--- config.mk ---
export PLATFORM = asap7
export DESIGN_NAME = fir_tap_sequencer
export DESIGN_NICKNAME = d
export VERILOG_FILES = /design/src/rtl/fir_pkg.sv /design/src/rtl/fir_tap_sequencer_mod_counter.sv /design/src/rtl/fir_tap_sequencer.sv
export SDC_FILE = /design/constraint.sdc
export NUM_CORES = 1
export LEC_CHECK = 0
export BUFFER_PORTS_ARGS = -buffer_cell BUFx3_ASAP7_75t_R
export CAP_MARGIN = 0
export CELL_PAD_IN_SITES_DETAIL_PLACEMENT = 1
export CELL_PAD_IN_SITES_GLOBAL_PLACEMENT = 2
export CORE_ASPECT_RATIO = 1.1
export CORE_UTILIZATION = 37
export CORNER = BC
export DETAILED_ROUTE_END_ITERATION = 7
export PLACE_DENSITY = 0.76
export SETUP_SLACK_MARGIN = 20.0
export SYNTH_ARGS = -nofsm -noshare
export SYNTH_HDL_FRONTEND = slang
export SYNTH_HIERARCHICAL = 1
export SYNTH_MINIMUM_KEEP_SIZE = 0
export SYNTH_SLANG_ARGS = --single-unit
--- constraint.sdc ---
# times in ps, capacitances in fF
create_clock -name clock_in -period 280 [get_ports clock_in]
set_input_delay 84 -clock clock_in [delete_from_list [all_inputs] [get_ports clock_in]]
set_output_delay 84 -clock clock_in [all_outputs]
set_load 2 [all_outputs]
--- src/rtl/fir_pkg.sv ---
// Shared types and helpers for the FIR tap sequencer: FSM states, default
// sizing, and modulo arithmetic for circular delay-line pointers.
package fir_pkg;

  typedef enum logic [1:0] {
    IDLE,
    RUN,
    DRAIN
  } fir_state_e;

  localparam int unsigned N_TAPS_DEF  = 16;
  localparam int unsigned MAC_LAT_DEF = 2;

  // Returns (ptr - step) mod modulus; requires ptr < modulus and step < modulus.
  function automatic int unsigned wrap_dec(input int unsigned ptr,
                                           input int unsigned step,
                                           input int unsigned modulus);
    return (ptr >= step) ? (ptr - step) : (ptr + modulus - step);
  endfunction

endpackage

--- src/rtl/fir_tap_sequencer_mod_counter.sv ---
// Modulo-MOD up counter with synchronous clear; wrap flags the terminal
// count in a cycle where the counter advances.
module mod_counter #(
  parameter  int unsigned MOD = 16,
  localparam int unsigned W   = (MOD > 1) ? $clog2(MOD) : 1
) (
  input  logic         clock_in,
  input  logic         rst,
  input  logic         en,
  input  logic         clr,
  output logic [W-1:0] count,
  output logic         wrap
);

  assign wrap = en && (count == W'(MOD - 1));

  always_ff @(posedge clock_in) begin
    if (rst || clr) begin
      count <= '0;
    end else if (en) begin
      count <= wrap ? '0 : count + 1'b1;
    end
  end

endmodule

--- src/rtl/fir_tap_sequencer.sv ---
// Sequencer for a shared MAC running an N_TAPS FIR: accepts a sample, walks
// every tap once per cycle, waits out MAC latency, then flags the result.
module fir_tap_sequencer
  import fir_pkg::*;
#(
  parameter  int unsigned N_TAPS  = N_TAPS_DEF,
  parameter  int unsigned MAC_LAT = MAC_LAT_DEF,
  localparam int unsigned AW      = $clog2(N_TAPS)
) (
  input  logic          clock_in,
  input  logic          rst,
  input  logic          sample_valid,
  output logic          sample_ready,
  output logic          wr_en,
  output logic [AW-1:0] wr_ptr,
  output logic [AW-1:0] rd_ptr,
  output logic [AW-1:0] coef_addr,
  output logic          mac_en,
  output logic          mac_clear,
  output logic          result_valid,
  output logic          overrun,
  input  logic          overrun_clr
);

  fir_state_e    state, state_n;
  logic          accept, drop;
  logic          k_wrap, wr_wrap;
  logic [AW-1:0] k, base, rd_n;
  logic [2:0]    drain_cnt;

  assign sample_ready = (state == IDLE) && !rst;
  assign accept       = sample_ready && sample_valid;
  assign drop         = sample_valid && !sample_ready;
  assign wr_en        = accept;
  assign coef_addr    = k;

  mod_counter #(.MOD(N_TAPS)) u_wr_ctr (
    .clock_in (clock_in),
    .rst      (rst),
    .en       (accept),
    .clr      (1'b0),
    .count    (wr_ptr),
    .wrap     (wr_wrap)
  );

  mod_counter #(.MOD(N_TAPS)) u_tap_ctr (
    .clock_in (clock_in),
    .rst      (rst),
    .en       (state == RUN),
    .clr      (accept),
    .count    (k),
    .wrap     (k_wrap)
  );

  always_comb begin
    state_n = state;
    case (state)
      IDLE:    if (accept) state_n = RUN;
      RUN:     if (k_wrap) state_n = (MAC_LAT == 0) ? IDLE : DRAIN;
      DRAIN:   if (32'(drain_cnt) + 32'd1 >= MAC_LAT) state_n = IDLE;
      default: state_n = IDLE;
    endcase
  end

  // rd_ptr is registered, so it is computed from the tap index it will show next cycle.
  always_comb begin
    rd_n = rd_ptr;
    if (accept) begin
      rd_n = wr_ptr;
    end else if ((state == RUN) && !k_wrap) begin
      rd_n = AW'(wrap_dec(32'(base), 32'(k) + 32'd1, N_TAPS));
    end
  end

  always_ff @(posedge clock_in) begin
    if (rst) begin
      state        <= IDLE;
      base         <= '0;
      drain_cnt    <= '0;
      rd_ptr       <= '0;
      mac_en       <= 1'b0;
      mac_clear    <= 1'b0;
      result_valid <= 1'b0;
      overrun      <= 1'b0;
    end else begin
      state        <= state_n;
      if (accept) base <= wr_ptr;
      drain_cnt    <= ((state == DRAIN) && (state_n == DRAIN)) ? drain_cnt + 3'd1 : '0;
      rd_ptr       <= rd_n;
      mac_en       <= (state_n == RUN);
      mac_clear    <= accept;
      result_valid <= (state != IDLE) && (state_n == IDLE);
      if (drop) begin
        overrun <= 1'b1;
      end else if (overrun_clr) begin
        overrun <= 1'b0;
      end
    end
  end

endmodule

-- After elaboration in Yosys (flattened, before gate mapping)
Index checks and enable logic that the tools add are counted.
- magnitude comparators: 2
- equal/unequal tests: 6
- bitwise operators: 1
- $add $sub $neg: 8
- reduce and logical (&&, ||, !) cells: 18
- muxes and demuxes: 11
- operator list (cell ; number):
    $mux 4 ; 5
    $add 4x1->4 const B ; 3
    $eq 4x4->1 const B ; 2
    $logic_and 1x1->1 ; 8
    $sub 4x4->4 ; 2
    $mux 2 ; 3
    $pmux 2 s3 ; 1
    $reduce_bool 2->1 ; 3
    $add 4x1->5 const B ; 1
    $ge 4x5->1 ; 1
    $add 3x1->4 const B ; 1
    $eq 2x1->1 const B ; 2
    $eq 2x2->1 const B ; 2
    $ge 4x2->1 const B ; 1
    $logic_not 2->1 ; 2
    $add 3x1->3 const B ; 1
    $logic_not 1->1 ; 3
    $mux 1 ; 2
    $reduce_or 2->1 ; 1
    $logic_or 1x1->1 ; 1
    $not 1->1 ; 1
- logic and storage cells: 56
- input port bits: 4
- output and inout port bits: 18
- flip-flop bits (word level): 25

-- Depth between registers and ports, before layout
Gate-level depths: netlist of run 1.
- depth after elaboration: 9
- mapped depth: 9
- depth with buffers taken out: 9

-- Hierarchy
The synthesis of run 1 kept the hierarchy.
- by module, submodules not included (module ; times used ; sequential area each (µm²) ; cells each ; area each (µm²)):
    fir_tap_sequencer ; 1 ; 4.666 ; 86 ; 11.722
    mod_counter ; 2 ; 1.166 ; 23 ; 3.091

-- Worst setup path before layout of run 1
OpenSTA, ideal clock, no wires.
- path type: input to output
- start: input port rst
- end: output port wr_en
- path slack: 21.8 ps
- stages: 3
- required time: 196.0 ps
- path buffers: 1
- data arrival time: 174.2 ps
- cells stage by stage: BUFx4f > OR4x2 > INVx1
- cells in the longest elaborated chain, start to end: 3
- RTL lines (item ; line ; source):
    start, declared ; fir_tap_sequencer.sv:11 ; input logic rst,
    $logic_not 1->1 ; fir_tap_sequencer.sv:31 ; assign sample_ready = (state == IDLE) && !rst;
    $logic_and 1x1->1 ; fir_tap_sequencer.sv:31 ;
    $logic_and 1x1->1 ; fir_tap_sequencer.sv:32 ; assign accept = sample_ready && sample_valid;
    end, declared ; fir_tap_sequencer.sv:14 ; output logic wr_en,
Every way passes these cells.

-- Final worst setup path of run 1
- start: input port rst
- end: output port sample_ready
- cells in the longest elaborated chain, start to end: 2
- RTL lines (item ; line ; source):
    $logic_not 1->1 ; fir_tap_sequencer.sv:31 ;
    $logic_and 1x1->1 ; fir_tap_sequencer.sv:31 ;
    end, declared ; fir_tap_sequencer.sv:13 ; output logic sample_ready,
Every way passes these cells.

==> run_results.csv, run 1 <==
group,metric,value,unit
final_layout,drive_gt1_frac,0.484,
final_layout,area_growth,20.9,%
timing,worst_slew_pin_slew,39.9,ps
cts,cts_setup_buffers,0,
critical_path,crit_fanout,12,
placed_design,dp_slack,28.7,ps
cts,cts_hold_buf,0,
timing,hold_viol,0,
die,die_x,8.62,µm
critical_path,max_stage_delay,24,ps
cts,cts_tree,"done",
timing,timing.fmax,3980,MHz
critical_path,path_cells,"BUFx3, INVx1, AND3x1, BUFx3",
global_routing,grt_overflow_total,0,
timing,setup_slack,29.0,ps
global_routing,grt_start_max_net_pins,15,
die,dieArea,80.1,µm²
die,die_h,9.29,µm
route,routedWlPerCell,1.45,µm
placed_design,dpl.hpwl,245,µm
route,detail-route-antenna-nets,0,
pwr,irDropWorstVdd,2.35,mV
placed_design,place_inst,206,
cts,cts_buffer_depth,2,
pwr,total_power,258,µW
timing,slew_headroom,0.875,
global_routing,grt_pass1_vias,1153,
critical_path,crit_type,"input port to primary output",
placed_design,dpl-instance-area,21.2,µm²
die,rows,26,
route,drt_first_iter_violations,21,
route,wl,307,µm
final_layout,fillCellCount,315,
critical_path,endpoint_kind,"primary output",
hold_path,hp-start,"rd_ptr[2]$_SDFFE_PP0P_",
synthesis,netlist_area,17.9,µm²
final_layout,fin_cells,211,
timing,period_needed,251,ps
job,max_cap_violations,0,
critical_path,rr_startpoint,"state[0]$_SDFF_PP0_",
timing,rsz0062_at_grt,"no",
placed_design,place.gp.congestion,0.492,
status,status,"complete, no violations",
pwr,p_leak,13.2,nW
die,boundaryPins,22,
placed_design,port_buffers,21,
die,core,46.2,µm²
final_layout,n_antenna_cell,0,
route,drc,0,
critical_path,cp_slowest_cell,"AND3x1",
timing,finalCritPeriodShare,0.897,
cts,cts_htree_levels,1,
timing,hold_slack,42.8,ps
final_layout,final_core_util,0.467,
cts,cts-root-buf,"BUFx2",
route,drtPass1Iterations,2,
critical_path,worstPathRequired,196,ps
global_routing,grt_pass1_wl,513,µm
pwr,powerDensity,11900,nW/µm²
synthesis,synthCells,131,
synthesis,yosys_warnings,34,
timing,finClkSkew,3.71,ps
timing,finalSetupTns,0,ps
timing,drv_slew,0,
die,start_util,0.386,
cts,cts.sinks,24,
cts,insertion_delay,37,ps
critical_path,cpMostUsedCell,"BUFx3",
global_routing,grt.total_usage,0.0495,
critical_path,worst_setup_path_start_kind,"input port",
cts,ctsResizeCount,0,
final_layout,final_area,21.6,µm²
route,vias,1184,
critical_path,crit_path_start,"rst",
critical_path,crit_arrival,167,ps
final_layout,final_nets,165,
cts,cts_buffers,3,
hold_path,worstHoldPathType,"register to register",
synthesis,avgSynthCellArea,0.136,µm²
route,vias_per_cell,5.61,
timing,setup_viol,0,
final_layout,layout_common_cells,"24 x DFFHQNx1, 24 x BUFx3, 16 x INVx1, 8 x NOR2x1",
cts,cts.clk_slew.worst_paths,31,ps
==> area by class of cell <==
cell class / instances / area (µm²) / area share
Inverter: 27 / 1.43 / 0.0662
Tap cell: 52 / 1.52 / 0.0702
Timing Repair Buffer: 24 / 2.10 / 0.0972
Clock buffer: 3 / 0.219 / 0.0101
Clock inverter: 1 / 0.0729 / 0.00338
Tie cell: 3 / 0.131 / 0.00608
Sequential cell: 24 / 7.00 / 0.324
Multi-Input combinational cell: 77 / 9.13 / 0.423
==> critical path, delay by kind of cell <==
| kind | cells | cell delay [ps] |
|---|---|---|
| buf+inv | 3 | 57 |
| simple gates | 1 | 24 |
==> path summary, 6_finish.rpt <==
check | cells after the start | endpoint | slack [ps]
worst max-delay path | 4 | sample_ready | 29
worst min register to register | 1 | rd_ptr[2]$_SDFFE_PP0P_ | 43
worst max register to register | 9 | rd_ptr[1]$_SDFFE_PP0P_ | 57
worst min-delay path | 1 | rd_ptr[2]$_SDFFE_PP0P_ | 43
==> per-layer routing <==
layer  global-route usage  up-vias  routed length (µm)
M1                      -      489                   -
M7                      0        -                   0
M6                      0        0                   0
M3                 0.0987       41                 152
M5                 0.0224        0                  12
M2                  0.105      638                 124
M4                 0.0147       16                  18
==> power by group <==
part | switching [mW] | leakage, nW | internal [mW]
registers | 0.00597 | 3.89 | 0.136
logic | 0.0269 | 9.13 | 0.0300
clock network | 0.0421 | 0.179 | 0.0168
total | 0.0749 | 13.2 | 0.183
==> registers in the layout, indices dropped and copies added, names as in the netlist <==
signal           count
base                 4
u_tap_ctr/count      4
u_wr_ctr/count       4
drain_cnt            3
overrun              1
state                2
result_valid         1
mac_clear            1
rd_ptr               4
Power figures use the tool's default switching activity.
==> run 2, diff against run 1 <==
--- a/config.mk
+++ b/config.mk
@@ -7,13 +7,13 @@
 export LEC_CHECK = 0
 export BUFFER_PORTS_ARGS = -buffer_cell BUFx3_ASAP7_75t_R
 export CAP_MARGIN = 0
-export CELL_PAD_IN_SITES_DETAIL_PLACEMENT = 1
-export CELL_PAD_IN_SITES_GLOBAL_PLACEMENT = 2
+export CELL_PAD_IN_SITES_DETAIL_PLACEMENT = 0
+export CELL_PAD_IN_SITES_GLOBAL_PLACEMENT = 1
 export CORE_ASPECT_RATIO = 1.1
-export CORE_UTILIZATION = 37
+export CORE_UTILIZATION = 44
 export CORNER = BC
 export DETAILED_ROUTE_END_ITERATION = 7
-export PLACE_DENSITY = 0.76
+export PLACE_DENSITY = 0.75
 export SETUP_SLACK_MARGIN = 20.0
 export SYNTH_ARGS = -nofsm -noshare
 export SYNTH_HDL_FRONTEND = slang
==> constraint.sdc (replaced) <==
# times in ps, capacitances in fF
create_clock -name clock_in -period 280 [get_ports clock_in]
set_input_delay 70 -clock clock_in [delete_from_list [all_inputs] [get_ports clock_in]]
set_output_delay 70 -clock clock_in [all_outputs]
set_load 2 [all_outputs]
==> run 2 against run 1 <==
Against the previous run:
- global-route usage rose by 0.41 points
- maximum frequency rose by 6.6%
- first-iteration DRC count fell by 48%
- largest cell class unchanged
- highest routed layer unchanged
- hold slack got worse by 1.7 ps
- sequential share of layout area rose by 0.24 points
- critical path type is now register to primary output
- sequential cell count did not move
- clock skew fell by 0.22 ps
==> run_results.csv, run 2 (synthesized netlist as in run 1, its figures left out) <==
group,metric,value,unit
die,die_x,8.07,µm
cts,cts_htree_levels,1,
global_routing,grt_overflow_total,0,
global_routing,grt_pass1_vias,1161,
timing,worst_slew_pin_slew,39.3,ps
cts,cts-root-buf,"BUFx2",
hold_path,worstHoldPathType,"register to register",
cts,insertion_delay,36,ps
die,start_util,0.456,
timing,setup_viol,0,
global_routing,grt_start_max_net_pins,14,
timing,setup_slack,44.5,ps
timing,drv_slew,0,
critical_path,cp_slowest_cell,"DFFHQNx1",
critical_path,crit_arrival,166,ps
critical_path,endpoint_kind,"primary output",
critical_path,worst_setup_path_start_kind,"register",
route,wl,294,µm
pwr,p_seq_frac,0.542,
pwr,power.switching,72.1,µW
die,dieArea,70.1,µm²
critical_path,worstPathRequired,210,ps
critical_path,crit_buf_inv,3,
timing,finalCritPeriodShare,0.841,
timing,finClkSkew,3.49,ps
critical_path,regToRegSetupSlack,57,ps
pwr,swShare,0.276,
cts,cts_hold_buf,0,
cts,cts_setup_buffers,0,
status,status,"complete, no violations",
route,vias_per_cell,5.59,
die,core,39.2,µm²
critical_path,cp_top_family,"flip-flops",
final_layout,n_antenna_cell,0,
route,drt_first_iter_violations,11,
cts,ctsResizeCount,0,
die,boundaryPins,22,
final_layout,layout_common_cells,"24 x DFFHQNx1, 23 x BUFx3, 16 x INVx1, 8 x NOR2x1",
final_layout,area_growth,20.0,%
critical_path,crit_fanout,5,
route,routedWlPerCell,1.43,µm
critical_path,crit_type,"register to primary output",
timing,timing.fmax,4250,MHz
global_routing,grt_pass1_wl,497,µm
die,die_h,8.68,µm
pwr,total_power,261,µW
global_routing,grt.total_usage,0.0535,
timing,hold_viol,0,
cts,cts_buffer_depth,2,
timing,slew_headroom,0.877,
critical_path,cpMostUsedCell,"INVx1",
pwr,p_leak,13.1,nW
final_layout,final_common_cell,"DFFHQNx1",
timing,hold_slack,41.1,ps
final_layout,drive_gt1_frac,0.481,
timing,rsz0062_at_grt,"no",
cts,cts.clk_slew.worst_paths,30,ps
critical_path,max_stage_delay,52,ps
pwr,power.share.clock,0.240,
placed_design,place.gp.congestion,0.481,
route,vias,1151,
cts,cts_tree,"done",
timing,finalSetupTns,0,ps
final_layout,final_nets,164,
critical_path,path_cells,"INVx1, OR4x2, INVx1, BUFx3",
pwr,irDropWorstVdd,2.27,mV
route,detail-route-antenna-nets,0,
pwr,powerDensity,12200,nW/µm²
placed_design,dpl.hpwl,239,µm
route,drc,0,
job,max_cap_violations,0,
placed_design,dp_slack,56.8,ps
pwr,pwr-share-comb,0.218,
cts,cts.sinks,24,
timing,period_needed,236,ps
cts,cts_buffers,3,
route,drtPass1Iterations,3,
pwr,p_int,189,µW
die,rows,24,
placed_design,port_buffers,21,
==> run 2: cell count changes in the layout (fill, tap and decap cells not counted) <==
cell,delta
BUFx4f,+1
BUFx3,-1
INVx3,-1
==> run 2: stage by stage <==
| step | cell area [µm²] | instances | util |
|---|---|---|---|
| finish | 21.4 | 206 | 0.547 |
| CTS | 21.4 | 206 | 0.547 |
| global placement | 21.1 | 202 | 0.538 |
| floorplan | 17.9 | 133 | - |
| global route | 21.4 | 206 | 0.547 |
| detailed placement | 21.1 | 202 | 0.538 |
==> run 2: worst register-to-register path, stage delays in order, from the launching register on <==
cell and delay, ps:
DFFHQNx1 52, INVx2 15, AND2x2 27, INVx4 9
OR5x1 29, INVx1 13, OR3x1 26, NOR2x1 11
AO21x1 18, AOI211x1 11
==> run 2: layer usage <==
| metal | global-route usage | wire [µm] |
|---|---|---|
| M2 | 0.122 | 127 |
| M3 | 0.105 | 144 |
| M4 | 0.0128 | 10 |
| M5 | 0.0203 | 11 |
| M6 | 0 | 0 |
| M7 | 0 | 0 |
==> run 2: path summary, 6_finish.rpt <==
kind,startpoint,endpoint,cells after the start
worst min register to register,rd_ptr[2]$_SDFFE_PP0P_,rd_ptr[2]$_SDFFE_PP0P_,1
worst min-delay path,rd_ptr[2]$_SDFFE_PP0P_,rd_ptr[2]$_SDFFE_PP0P_,1
worst max-delay path,state[1]$_SDFF_PP0_,wr_en,4
worst max register to register,state[0]$_SDFF_PP0_,rd_ptr[1]$_SDFFE_PP0P_,9
==> run 2: layout make-up <==
class | instances | area (µm²)
inverters | 27 | 1.43
clock buffers | 4 | 0.335
tie cells | 3 | 0.131
well taps | 48 | 1.40
flip-flops and latches | 24 | 7.00
multi-input cells | 77 | 9.13
fillers | 237 | 17.8
repair buffers | 23 | 2.01
==> run 2: power groups by stage <==
stage               Combinational, mW  Clock, mW  Sequential (mW)
floorplan                      0.0455          0            0.146
CTS                            0.0576     0.0639            0.142
finish                         0.0570     0.0626            0.142
global route                   0.0597     0.0677            0.142
global placement               0.0571          0            0.147
detailed placement             0.0574          0            0.147
==> run 3, diff against run 2 <==
--- a/config.mk
+++ b/config.mk
@@ -5,6 +5,7 @@
 export SDC_FILE = /design/constraint.sdc
 export NUM_CORES = 1
 export LEC_CHECK = 0
+export ABC_AREA = 1
 export BUFFER_PORTS_ARGS = -buffer_cell BUFx3_ASAP7_75t_R
 export CAP_MARGIN = 0
 export CELL_PAD_IN_SITES_DETAIL_PLACEMENT = 0
@@ -13,7 +14,7 @@
 export CORE_UTILIZATION = 44
 export CORNER = BC
 export DETAILED_ROUTE_END_ITERATION = 7
-export PLACE_DENSITY = 0.75
+export PLACE_DENSITY = 0.76
 export SETUP_SLACK_MARGIN = 20.0
 export SYNTH_ARGS = -nofsm -noshare
 export SYNTH_HDL_FRONTEND = slang
==> constraint.sdc (replaced) <==
# times in ps, capacitances in fF
create_clock -name clock_in -period 220 [get_ports clock_in]
set_input_delay 55 -clock clock_in [delete_from_list [all_inputs] [get_ports clock_in]]
set_output_delay 55 -clock clock_in [all_outputs]
set_load 2 [all_outputs]
==> run 3 against run 2 <==
Against the previous run:
- register-to-register slack worse by 30 ps
- worst setup slack got worse by 18 ps
- first-iteration DRC count increased by 18%
- hold slack got worse by 7.7 ps
- via count increased by 7.0%
- wire length up 0.68%
- final cell count up 14%
- critical path depth stayed put
- sequential cell count unchanged
- clock power grew 29%
- count of clock-buffer cells in the layout unchanged
- critical endpoint unchanged
==> run_results.csv, run 3 <==
group,metric,value,unit
critical_path,crit_buf_inv,2,
timing,setup_viol,0,
final_layout,n_antenna_cell,0,
timing,hold_viol,0,
route,drt_first_iter_violations,13,
pwr,p_leak,14.4,nW
die,dieArea,75.1,µm²
placed_design,dpl-instance-area,22.8,µm²
global_routing,grt_start_max_net_pins,14,
critical_path,path_cells,"AND3x4, NAND2x2, INVx4, BUFx3",
route,vias,1231,
final_layout,final_common_cell,"BUFx3",
final_layout,fillCellCount,247,
final_layout,area_growth,20.6,%
global_routing,grt_pass1_wl,507,µm
critical_path,crit_arrival,139,ps
synthesis,netlist_area,19.6,µm²
timing,worst_slew_pin_slew,47.7,ps
cts,cts_tree,"done",
timing,timing.fmax,5160,MHz
critical_path,crit_path_start,"state[0]$_SDFF_PP0_",
global_routing,grt_pass1_vias,1224,
critical_path,critPathCapture,"wr_en",
final_layout,final_area,23.6,µm²
die,rows,25,
cts,cts_buffers,3,
route,detail-route-antenna-nets,0,
critical_path,max_stage_delay,46,ps
die,die_x,8.36,µm
cts,cts_hold_buf,0,
critical_path,r2r_end,"rd_ptr[2]$_SDFFE_PP0P_",
critical_path,worstPathRequired,165,ps
critical_path,crit_type,"register to primary output",
timing,slew_headroom,0.851,
timing,rsz0062_at_grt,"no",
critical_path,rr_startpoint,"u_tap_ctr/count[0]$_SDFFE_PP0P_",
cts,cts_buffer_depth,2,
timing,finalCritPeriodShare,0.880,
critical_path,crit_cells,4,
hold_path,worstHoldPathType,"input port to register",
die,boundaryPins,22,
job,max_cap_violations,0,
route,routedWlPerCell,1.26,µm
status,status,"complete, no violations",
route,drc,0,
final_layout,drive_gt1_frac,0.351,
critical_path,rr_worst_depth,7,
synthesis,avgSynthCellArea,0.126,µm²
pwr,irDropWorstVdd,2.90,mV
cts,cts.sinks,24,
cts,insertion_delay,37,ps
die,start_util,0.458,
route,wl,296,µm
placed_design,place.gp.congestion,0.501,
cts,cts-root-buf,"BUFx2",
final_layout,final_nets,191,
critical_path,crit_fanout,5,
final_layout,layout_common_cells,"27 x BUFx3, 23 x DFFHQNx1, 22 x INVx1, 21 x NOR2x1, 13 x AOI21x1",
global_routing,grt_overflow_total,0,
global_routing,grt.total_usage,0.0543,
placed_design,dpl.hpwl,237,µm
synthesis,synthCells,155,
die,die_h,8.99,µm
critical_path,cp_top_family,"flip-flops",
critical_path,cp_slowest_cell,"DFFHQNx1",
critical_path,worst_setup_path_start_kind,"register",
cts,cts.clk_slew.worst_paths,31,ps
route,drtPass1Iterations,2,
synthesis,yosys_warnings,34,
timing,period_needed,194,ps
timing,drv_slew,0,
critical_path,regToRegSetupSlack,27,ps
route,vias_per_cell,5.24,
critical_path,endpoint_kind,"primary output",
timing,finClkSkew,3.14,ps
die,core,42.6,µm²
pwr,powerDensity,13800,nW/µm²
placed_design,port_buffers,21,
cts,cts_htree_levels,1,
timing,finalSetupTns,0,ps
-- run 3: worst min-delay path by stage --
stage	start	to	slack, ps	cells past startpoint
global route	overrun_clr	overrun$_SDFFE_PP0P_	32	3
global placement	rd_ptr[0]$_SDFFE_PP0P_	rd_ptr[0]$_SDFFE_PP0P_	45	2
detailed placement	rd_ptr[0]$_SDFFE_PP0P_	rd_ptr[0]$_SDFFE_PP0P_	46	2
floorplan	rd_ptr[0]$_SDFFE_PP0P_	rd_ptr[0]$_SDFFE_PP0P_	44	2
CTS	overrun_clr	overrun$_SDFFE_PP0P_	33	3
finish	overrun_clr	overrun$_SDFFE_PP0P_	33	3
-- run 3: final cells by class --
type,count,area [µm²],area share
repair buffers,27,2.36,0.100
multi-input cells,96,10.5,0.447
tie cells,3,0.131,0.00557
inverters,31,1.75,0.0742
well taps,50,1.46,0.0618
flip-flops and latches,24,7.01,0.297
clock buffers,4,0.335,0.0142
-- run 3: timing repair --
action,in CTS,in global routing
gates resized for setup,0,1
pin swaps,0,2
setup buffers,2,2
gates cloned,0,0
endpoints found under the setup margin,1,1
-- run 3: through the flow --
stage          utilization  instances  power [mW]  worst slack (ps)  hold WS (ps)
2_1_floorplan            -        157       0.234              13.9          44.0
3_3_place_gp         0.534        227       0.247              15.4          45.1
3_5_place_dp         0.534        227       0.248              14.0          45.8
4_1_cts              0.546        233       0.326              21.4          33.3
5_1_grt              0.553        235       0.335              20.6          32.2
6_report             0.553        235       0.325              26.3          33.4
-- run 3: routing by layer --
metal  track usage  vias up  wire [µm]
M1               -      533          -
M2           0.119      648        127
M3           0.104       38        142
M4          0.0209       12         18
M5          0.0213        0          8
M6               0        0          0
M7               0        -          0
-- run 3: worst min-delay path, delay by kind of cell --
family	cells	cell delay (ps)
buffers and inverters	1	9
and+or+nand+nor	1	5
AOI/OAI and AO/OA	1	15
-- run 3: power by group --
part	total [mW]	internal [mW]	leakage [nW]	switching [mW]
registers	0.176	0.171	3.94	0.00492
logic	0.0685	0.0301	10.3	0.0384
clock network	0.0809	0.0296	0.217	0.0513
total	0.325	0.231	14.4	0.0946
